File: src/rtl/id_ex_pipe_reg.sv
`default_nettype none
// ============================================================================
// Module      : id_ex_pipe_reg
// Description : ID/EX pipeline register with hold, flush and valid tagging.
//               Optional saturating bubble/flush counters are built when
//               ID_EX_PERF_CNT_EN is defined.
// Revision    : 1.0 - initial release
// ============================================================================
module id_ex_pipe_reg #(
    parameter int DATA_W     = 32,
    parameter int REG_ADDR_W = 5,
    parameter int FUNCT_W    = 10,
    parameter int CNT_W      = 16
) (
    input  logic                  clk_i,
    input  logic                  rst_i,
    input  logic                  stall_i,
    input  logic                  flush_i,
    input  logic                  valid_i,
    input  logic                  bubble_i,
    input  logic [1:0]            aluOp_i,
    input  logic                  aluSrc_i,
    input  logic                  memRead_i,
    input  logic                  memWrite_i,
    input  logic                  memToReg_i,
    input  logic                  regWrite_i,
    input  logic [DATA_W-1:0]     rs1Data_i,
    input  logic [DATA_W-1:0]     rs2Data_i,
    input  logic [DATA_W-1:0]     imm_i,
    input  logic [FUNCT_W-1:0]    funct_i,
    input  logic [REG_ADDR_W-1:0] rs1Addr_i,
    input  logic [REG_ADDR_W-1:0] rs2Addr_i,
    input  logic [REG_ADDR_W-1:0] rdAddr_i,
    output logic [1:0]            aluOp_o,
    output logic                  aluSrc_o,
    output logic                  memRead_o,
    output logic                  memWrite_o,
    output logic                  memToReg_o,
    output logic                  regWrite_o,
    output logic [DATA_W-1:0]     rs1Data_o,
    output logic [DATA_W-1:0]     rs2Data_o,
    output logic [DATA_W-1:0]     imm_o,
    output logic [FUNCT_W-1:0]    funct_o,
    output logic [REG_ADDR_W-1:0] rs1Addr_o,
    output logic [REG_ADDR_W-1:0] rs2Addr_o,
    output logic [REG_ADDR_W-1:0] rdAddr_o,
    output logic                  valid_o,
    output logic [CNT_W-1:0]      bubbleCnt_o,
    output logic [CNT_W-1:0]      flushCnt_o
);

    logic [1:0]            r_alu_op;
    logic                  r_alu_src;
    logic                  r_mem_read;
    logic                  r_mem_write;
    logic                  r_mem_to_reg;
    logic                  r_reg_write;
    logic [DATA_W-1:0]     r_rs1_data;
    logic [DATA_W-1:0]     r_rs2_data;
    logic [DATA_W-1:0]     r_imm;
    logic [FUNCT_W-1:0]    r_funct;
    logic [REG_ADDR_W-1:0] r_rs1_addr;
    logic [REG_ADDR_W-1:0] r_rs2_addr;
    logic [REG_ADDR_W-1:0] r_rd_addr;
    logic                  r_valid;

    // Priority: reset > flush > stall > load. Bubble entries load verbatim.
    always_ff @(posedge clk_i) begin
        if (!rst_i || flush_i) begin
            r_alu_op     <= '0;
            r_alu_src    <= 1'b0;
            r_mem_read   <= 1'b0;
            r_mem_write  <= 1'b0;
            r_mem_to_reg <= 1'b0;
            r_reg_write  <= 1'b0;
            r_rs1_data   <= '0;
            r_rs2_data   <= '0;
            r_imm        <= '0;
            r_funct      <= '0;
            r_rs1_addr   <= '0;
            r_rs2_addr   <= '0;
            r_rd_addr    <= '0;
            r_valid      <= 1'b0;
        end else if (!stall_i) begin
            r_alu_op     <= aluOp_i;
            r_alu_src    <= aluSrc_i;
            r_mem_read   <= memRead_i;
            r_mem_write  <= memWrite_i;
            r_mem_to_reg <= memToReg_i;
            r_reg_write  <= regWrite_i;
            r_rs1_data   <= rs1Data_i;
            r_rs2_data   <= rs2Data_i;
            r_imm        <= imm_i;
            r_funct      <= funct_i;
            r_rs1_addr   <= rs1Addr_i;
            r_rs2_addr   <= rs2Addr_i;
            r_rd_addr    <= rdAddr_i;
            r_valid      <= valid_i & ~bubble_i;
        end
    end

    assign aluOp_o    = r_alu_op;
    assign aluSrc_o   = r_alu_src;
    assign memRead_o  = r_mem_read;
    assign memWrite_o = r_mem_write;
    assign memToReg_o = r_mem_to_reg;
    assign regWrite_o = r_reg_write;
    assign rs1Data_o  = r_rs1_data;
    assign rs2Data_o  = r_rs2_data;
    assign imm_o      = r_imm;
    assign funct_o    = r_funct;
    assign rs1Addr_o  = r_rs1_addr;
    assign rs2Addr_o  = r_rs2_addr;
    assign rdAddr_o   = r_rd_addr;
    assign valid_o    = r_valid;

`ifdef ID_EX_PERF_CNT_EN
    localparam logic [CNT_W-1:0] c_CNT_MAX = '1;
    localparam logic [CNT_W-1:0] c_CNT_ONE = {{(CNT_W-1){1'b0}}, 1'b1};

    logic [CNT_W-1:0] r_bubble_cnt;
    logic [CNT_W-1:0] r_flush_cnt;

    // Saturating counters; only reset clears them.
    always_ff @(posedge clk_i) begin
        if (!rst_i) begin
            r_bubble_cnt <= '0;
            r_flush_cnt  <= '0;
        end else if (flush_i) begin
            if (r_flush_cnt != c_CNT_MAX) begin
                r_flush_cnt <= r_flush_cnt + c_CNT_ONE;
            end
        end else if (!stall_i && bubble_i) begin
            if (r_bubble_cnt != c_CNT_MAX) begin
                r_bubble_cnt <= r_bubble_cnt + c_CNT_ONE;
            end
        end
    end

    assign bubbleCnt_o = r_bubble_cnt;
    assign flushCnt_o  = r_flush_cnt;
`else
    assign bubbleCnt_o = '0;
    assign flushCnt_o  = '0;
`endif

endmodule
`default_nettype wire
File: config.mk
export PLATFORM = ihp-sg13g2
export DESIGN_NAME = id_ex_pipe_reg
export DESIGN_NICKNAME = d
export VERILOG_FILES = /design/src/rtl/id_ex_pipe_reg.sv
export SDC_FILE = /design/constraint.sdc
export NUM_CORES = 1
export LEC_CHECK = 0
export ABC_AREA = 1
export BUFFER_PORTS_ARGS = -buffer_cell sg13g2_buf_1
export CAP_MARGIN = 20
export CORE_UTILIZATION = 38
export CTS_CLUSTER_DIAMETER = 120
export DETAILED_ROUTE_END_ITERATION = 7
export PLACE_DENSITY = 0.65
export SETUP_SLACK_MARGIN = 0.4
export SYNTH_ARGS = -nofsm -noshare
export SYNTH_HDL_FRONTEND = slang
export SYNTH_SLANG_ARGS = --single-unit
File: constraint.sdc
create_clock -name clk_i -period 0.8 [get_ports clk_i]
set_input_delay 0.16 -clock clk_i [delete_from_list [all_inputs] [get_ports clk_i]]
set_output_delay 0.16 -clock clk_i [all_outputs]
set_load 0.1 [all_outputs]
==> impl_metrics.json, run 1 <==
{
  "report.final.setup_viol": 129,
  "switching_share_pct": 21.4,
  "peakVddDrop_v": 0.0191,
  "top_signal_layer_used": "Metal5",
  "yosys_register_bits": 129,
  "result_of_the_run": "finished, violations left",
  "die_w_um": 213,
  "clockBufferDepth": 3,
  "tapCellCount": 0,
  "timing.critical_path.to_type": "output port",
  "routed-via-count": 5987,
  "worst_r2r_startpoint": "imm_o[11]",
  "syn2layout_area_growth_pct": 92.4,
  "dr_wl_metal4_um": 943,
  "power_frac_comb_pct": 14.9,
  "pin_count_of_the_biggest_net_entering_global_routing": 17,
  "drv_cap": 0,
  "hold_path.class": "input port to flop",
  "routed_wirelength_normalized_by_instance_count_um": 30.0,
  "layout_min_cycle_time_ns": 0.856,
  "detailedRoute.firstIterationViolations": 353,
  "worstSetupStartpointType": "flop",
  "sequentialPowerShare_pct": 44.5,
  "yosys_warnings": 1,
  "gp_routability_congestion": 0.583,
  "remaining_drc_errors": 0,
  "filler_cell_count": 1054,
  "first_global_vias": 6071,
  "worst_ep_arrival_time_ns": 0.70,
  "power.density_mw_per_mm2": 891,
  "power.clock.fraction_pct": 40.6,
  "grt_remaining_overflow": 0,
  "final-instance-count-excl-fill": 1214,
  "fp.dieArea_mm2": 0.0456,
  "pins_over_their_fanout_limit": 1,
  "final_cell_mix": "239 x sg13g2_nand2_2, 204 x sg13g2_buf_1, 134 x sg13g2_buf_16",
  "worst-setup-path-type": "flop to output port",
  "ys_seq_area_share_pct": 52.2,
  "tritoncts.num_buffers": 49,
  "critPathBufInv": 1,
  "critical_path_required_time_ns": 0.64,
  "finalNetCount": 1349,
  "groute.usage.overall_pct": 9.49,
  "critPathTopFamily": "flip-flops",
  "failed_checks": "negative hold slack, max-fanout violations, negative setup slack",
  "hold_start": "rs2Data_i[11]",
  "initial_utilization_pct": 39.1,
  "max-slew-margin-rel_pct": 92.3,
  "grt_pass1_wl_um": 48000,
  "synthesis.instances": 600,
  "hold_viol_final": 113,
  "worstMarginPinSlew_ns": 0.194,
  "drive_above_1_share_pct": 68.1,
  "achievable-frequency_mhz": 1170,
  "critical_path.slowest_cell": "sg13g2_dfrbpq_2",
  "detailroute.wirelength.metal3_um": 14100,
  "buffers_added_on_ports": 262,
  "die_height_um": 213,
  "dp_hpwl_um": 22600,
  "core_area_mm2": 0.0310,
  "ios": 295,
  "grt_antenna_before_repair": 0,
  "crit_path_cell_trace": "buf_16",
  "drt_pre_antenna_iters": 4,
  "final_max_slew_viol_count": 0,
  "viasPerCell": 4.93,
  "htreeDepth": 5,
  "period_share_pct": 107,
  "num_antenna_cells": 0,
  "cts.reportedPaths.clkPinSlew_ns": 0.03,
  "commonest_non_fill_non_tap_cell_in_the_layout": "sg13g2_nand2_2",
  "placed_cells_incl_taps": 1032,
  "tritoncts_num_sinks": 129,
  "avgSynthCellArea_um2": 20.2,
  "tritoncts_clock_tree": "done",
  "syn-cell-area_mm2": 0.0121,
  "critical_path.startpoint": "rs1Data_o[22]",
  "internal-power_mw": 16.3,
  "grt_setup_unrepaired": "yes",
  "synth_cell_type_count": 18,
  "setup_ws_ns": -0.0560,
  "p_switching_mw": 4.44,
  "ctsRootBufferMaster": "sg13g2_buf_8",
  "worst-path-max-fanout": 2,
  "finalWirelength_um": 36400,
  "row_count": 46,
  "hold-worst-slack_ns": -0.0341,
  "worst_clock_skew_ns": 0,
  "worstSkewPairLatency_ns": 0.36,
  "critPathMaxStageDelay_ns": 0.22,
  "antenna_violating_nets_post_route": 0,
  "power.static_leakage_nw": 852,
  "routedLengthmetal2_um": 21200
}
## tightest hold or removal path, cell delays in order
cell,delay [ns]
sg13g2_buf_1,0.06
sg13g2_nand2_2,0.04
sg13g2_a21oi_2,0.05
## Yosys cell counts
master,number,area share [%]
sg13g2_dfrbpq_1,129,52
sg13g2_nand2_1,139,8.3
sg13g2_inv_16,1,0.28
sg13g2_inv_4,1,0.090
sg13g2_a21oi_2,120,14
sg13g2_nor2_2,1,0.090
sg13g2_a21oi_1,9,0.67
sg13g2_tielo,1,0.060
sg13g2_tiehi,1,0.060
sg13g2_buf_8,24,4.7
sg13g2_nand2_2,119,11
sg13g2_inv_1,2,0.090
sg13g2_buf_1,32,1.9
sg13g2_buf_16,16,6.0
sg13g2_buf_2,2,0.15
sg13g2_nor2_1,1,0.060
sg13g2_buf_4,1,0.12
sg13g2_inv_2,1,0.060
## path summary, 6_finish.rpt
kind              slack [ns]             to  cells after the start
hold / removal         -0.03  rs2Data_o[11]                      3
hold reg to reg         0.30   rs2Data_o[3]                      2
setup reg to reg        0.18      imm_o[11]                      4
setup / recovery       -0.06  rs1Data_o[22]                      1
## metal layers
metal / up-vias / global-route usage, %
Metal1: 3069 / -
Metal2: 2768 / 25.3
Metal3: 148 / 13.9
Metal4: 2 / 0
Metal5: - / 0
## cells by family after synthesis
| group | after synthesis | synth area share [%] |
|---|---|---|
| simple gates | 260 | 19.2 |
| compound gates | 129 | 15.1 |
| flops | 129 | 52.2 |
| buf+inv | 80 | 13.4 |
| other cells | 2 | 0.120 |
## flip-flops by register name, summed over array words and instances, names as in the netlist
| signal | cells |
|---|---|
| rdAddr_o | 5 |
| memRead_o | 1 |
| aluOp_o | 2 |
| rs2Data_o | 32 |
| funct_o | 10 |
| memToReg_o | 1 |
| rs1Addr_o | 5 |
| aluSrc_o | 1 |
| rs2Addr_o | 5 |
| rs1Data_o | 32 |
| imm_o | 32 |
| valid_o | 1 |
| regWrite_o | 1 |
| memWrite_o | 1 |
## power groups by stage
stage	logic (mW)	registers [mW]	clock network, mW
floorplan	1.15	9.83	0
global placement	2.27	9.19	0
detailed placement	2.28	9.20	0
CTS	2.84	9.20	8.42
global route	3.21	9.23	8.81
finish	3.09	9.22	8.42
## final cells by class
type,count,area [um^2],share of cell area (%)
tie cells,161,1170,5.02
flip-flops and latches,129,6550,28.2
clock buffers,49,1500,6.46
multi-input cells,389,4630,19.9
inverters,5,76.2,0.327
clock inverters,1,5.44,0.0234
repair buffers,480,9340,40.1
## metrics by stage
stage	cell area (um^2)	setup WS, ns	total power [mW]	util [%]	TNS, ns
finish	23300	-0.0560	20.7	75.2	-4.20
global route	23300	-0.101	21.3	75.2	-10.23
CTS	22000	-0.0699	20.5	71.2	-7.30
detailed placement	16300	-0.231	11.5	52.7	-8.63
global placement	16300	-0.0686	11.5	52.6	-6.00
floorplan	13700	0.138	11.0	-	0
## repair_timing
item	CTS	global route
setup buffers	69	63
pin swaps	118	76
endpoints found under the setup margin	258	258
resized for setup	379	94
endpoints found under the hold margin	129	129
(Power assumes the default switching activity.)
==> run 2, diff against run 1 <==
Settings changed: PLACE_DENSITY 0.65 to 0.67.
==> run 2 against run 1 <==
The run still ends with negative hold slack, max-fanout violations, negative setup slack unresolved. Maximum frequency down 0.91%. Sequential share of layout area down 1.1 points. Hold slack worse by 0.00080 ns. Cell count up 1.2%. Critical path depth unchanged. Total power up 1.1%. Via count up 2.2%. Highest routed layer unchanged.
==> impl_metrics.json, run 2 (synthesis results as in run 1) <==
{
  "ctsRootBufferMaster": "sg13g2_buf_8",
  "groute.usage.overall_pct": 9.65,
  "top_signal_layer_used": "Metal5",
  "power.density_mw_per_mm2": 864,
  "achievable-frequency_mhz": 1160,
  "dr_wl_metal4_um": 675,
  "critical_path_required_time_ns": 0.64,
  "failed_checks": "negative hold slack, max-fanout violations, negative setup slack",
  "worstRegToRegCells": 4,
  "layout_min_cycle_time_ns": 0.864,
  "antenna_violating_nets_post_route": 0,
  "buffers_added_on_ports": 262,
  "worst_clock_skew_ns": 0,
  "internal-power_mw": 16.5,
  "cp_depth": 1,
  "report.final.setup_viol": 129,
  "grt_antenna_before_repair": 0,
  "row_count": 46,
  "routed-via-count": 6118,
  "gp_routability_congestion": 0.562,
  "power.clock.fraction_pct": 40.1,
  "critical_path.slowest_cell": "sg13g2_dfrbpq_2",
  "placedInstanceArea_mm2": 0.0164,
  "cts.reportedPaths.clkPinSlew_ns": 0.03,
  "final_cell_mix": "241 x sg13g2_nand2_2, 193 x sg13g2_buf_1, 163 x sg13g2_buf_16",
  "critPathMaxStageDelay_ns": 0.23,
  "peakVddDrop_v": 0.0398,
  "worst-path-max-fanout": 2,
  "syn2layout_area_growth_pct": 100,
  "power.static_leakage_nw": 824,
  "pins_over_their_fanout_limit": 1,
  "routedLengthmetal2_um": 22500,
  "die_w_um": 213,
  "tritoncts_clock_tree": "done",
  "routed_wirelength_normalized_by_instance_count_um": 31.1,
  "max-slew-margin-rel_pct": 93.2,
  "fp.dieArea_mm2": 0.0456,
  "setup_ws_ns": -0.0638,
  "timing.critical_path.to_type": "output port",
  "sequentialPowerShare_pct": 44.0,
  "grt_setup_unrepaired": "yes",
  "worst_ep_arrival_time_ns": 0.70,
  "detailedRoute.firstIterationViolations": 220,
  "viasPerCell": 4.98,
  "final-instance-count-excl-fill": 1228,
  "worst-setup-path-type": "flop to output port",
  "ios": 295,
  "pin_count_of_the_biggest_net_entering_global_routing": 17,
  "die_height_um": 213,
  "remaining_drc_errors": 0,
  "worstMarginPinSlew_ns": 0.172,
  "finalNetCount": 1363,
  "grt_remaining_overflow": 0,
  "hold-worst-slack_ns": -0.0349,
  "final_max_slew_viol_count": 0,
  "period_share_pct": 108,
  "hold_viol_final": 98,
  "tritoncts_num_sinks": 129,
  "p_switching_mw": 4.49,
  "tapCellCount": 0,
  "power_frac_comb_pct": 15.8,
  "htreeDepth": 5,
  "switching_share_pct": 21.4,
  "finalWirelength_um": 38200,
  "commonest_non_fill_non_tap_cell_in_the_layout": "sg13g2_nand2_2",
  "dp_hpwl_um": 22200,
  "initial_utilization_pct": 39.1,
  "layout.cell_area.non_filler_mm2": 0.0242,
  "drt_pre_antenna_iters": 4,
  "drive_above_1_share_pct": 69.6,
  "num_antenna_cells": 0,
  "report.power.total_mw": 20.9,
  "crit_path_cell_trace": "buf_16",
  "worstSkewPairLatency_ns": 0.36,
  "critPathBufInv": 1,
  "critPathTopFamily": "flip-flops",
  "hold_path.class": "input port to flop",
  "placed_cells_incl_taps": 1034,
  "tritoncts.num_buffers": 49,
  "result_of_the_run": "finished, violations left",
  "clockBufferDepth": 3,
  "core_area_mm2": 0.0310,
  "detailroute.wirelength.metal3_um": 15000,
  "postLayoutCoreUtil_pct": 78.3,
  "first_global_vias": 6260,
  "worstSetupStartpointType": "flop",
  "drv_cap": 0,
  "grt_pass1_wl_um": 49200,
  "filler_cell_count": 965,
  "whs_path_depth": 3
}
==> run 2: cell count changes in the layout (fill, tap and decap cells not counted), moves of 5 or more <==
cell / previous run / this run
sg13g2_buf_1: 204 / 193
sg13g2_buf_16: 134 / 163
sg13g2_buf_2: 81 / 91
sg13g2_buf_4: 5 / 10
sg13g2_buf_8: 105 / 86
==> run 2: stage by stage <==
stage,hold slack [ns],TNS [ns],setup slack [ns]
CTS,-0.0622,-6.92,-0.103
global route,-0.0641,-10.25,-0.112
floorplan,0.259,0,0.138
finish,-0.0349,-3.94,-0.0638
detailed placement,0.284,-15.72,-0.304
global placement,0.278,-10.84,-0.113
==> run 2: final cells by class <==
cell class | count | area (um^2) | area share (%)
clock buffers | 49 | 1500 | 6.21
clock inverters | 1 | 5.44 | 0.0225
inverters | 5 | 76.2 | 0.314
multi-input cells | 389 | 4640 | 19.1
flip-flops and latches | 129 | 6550 | 27.0
tie cells | 161 | 1170 | 4.82
repair buffers | 494 | 10300 | 42.5
==> run 2: final timing paths <==
check	start	endpoint	slack (ns)
setup / recovery	rs2Addr_o[1]	rs2Addr_o[1]	-0.06
hold / removal	rs1Data_i[24]	rs1Data_o[24]	-0.03
setup reg to reg	rs2Data_o[2]	rs2Data_o[2]	0.16
hold reg to reg	rdAddr_o[1]	rdAddr_o[1]	0.31
==> run 2: power groups by stage <==
stage,Sequential [mW],Combinational [mW],Clock (mW)
after CTS,9.21,3.00,8.43
after global routing,9.24,3.44,8.83
final,9.23,3.32,8.41
after floorplan,9.83,1.15,0
after detailed placement,9.20,2.30,0
after global placement,9.20,2.29,0
==> run 2: what timing repair did <==
item | CTS | global route
pin swaps | 116 | 77
setup buffers | 75 | 69
setup endpoints to repair | 258 | 258
resized for setup | 427 | 102
hold endpoints to repair | 129 | 129
==> run 2: routing by layer <==
metal	track usage (%)	vias to the layer above
Metal3	14.3	106
Metal2	25.4	2906
Metal1	-	3104
Metal4	0.107	2
Metal5	0	-
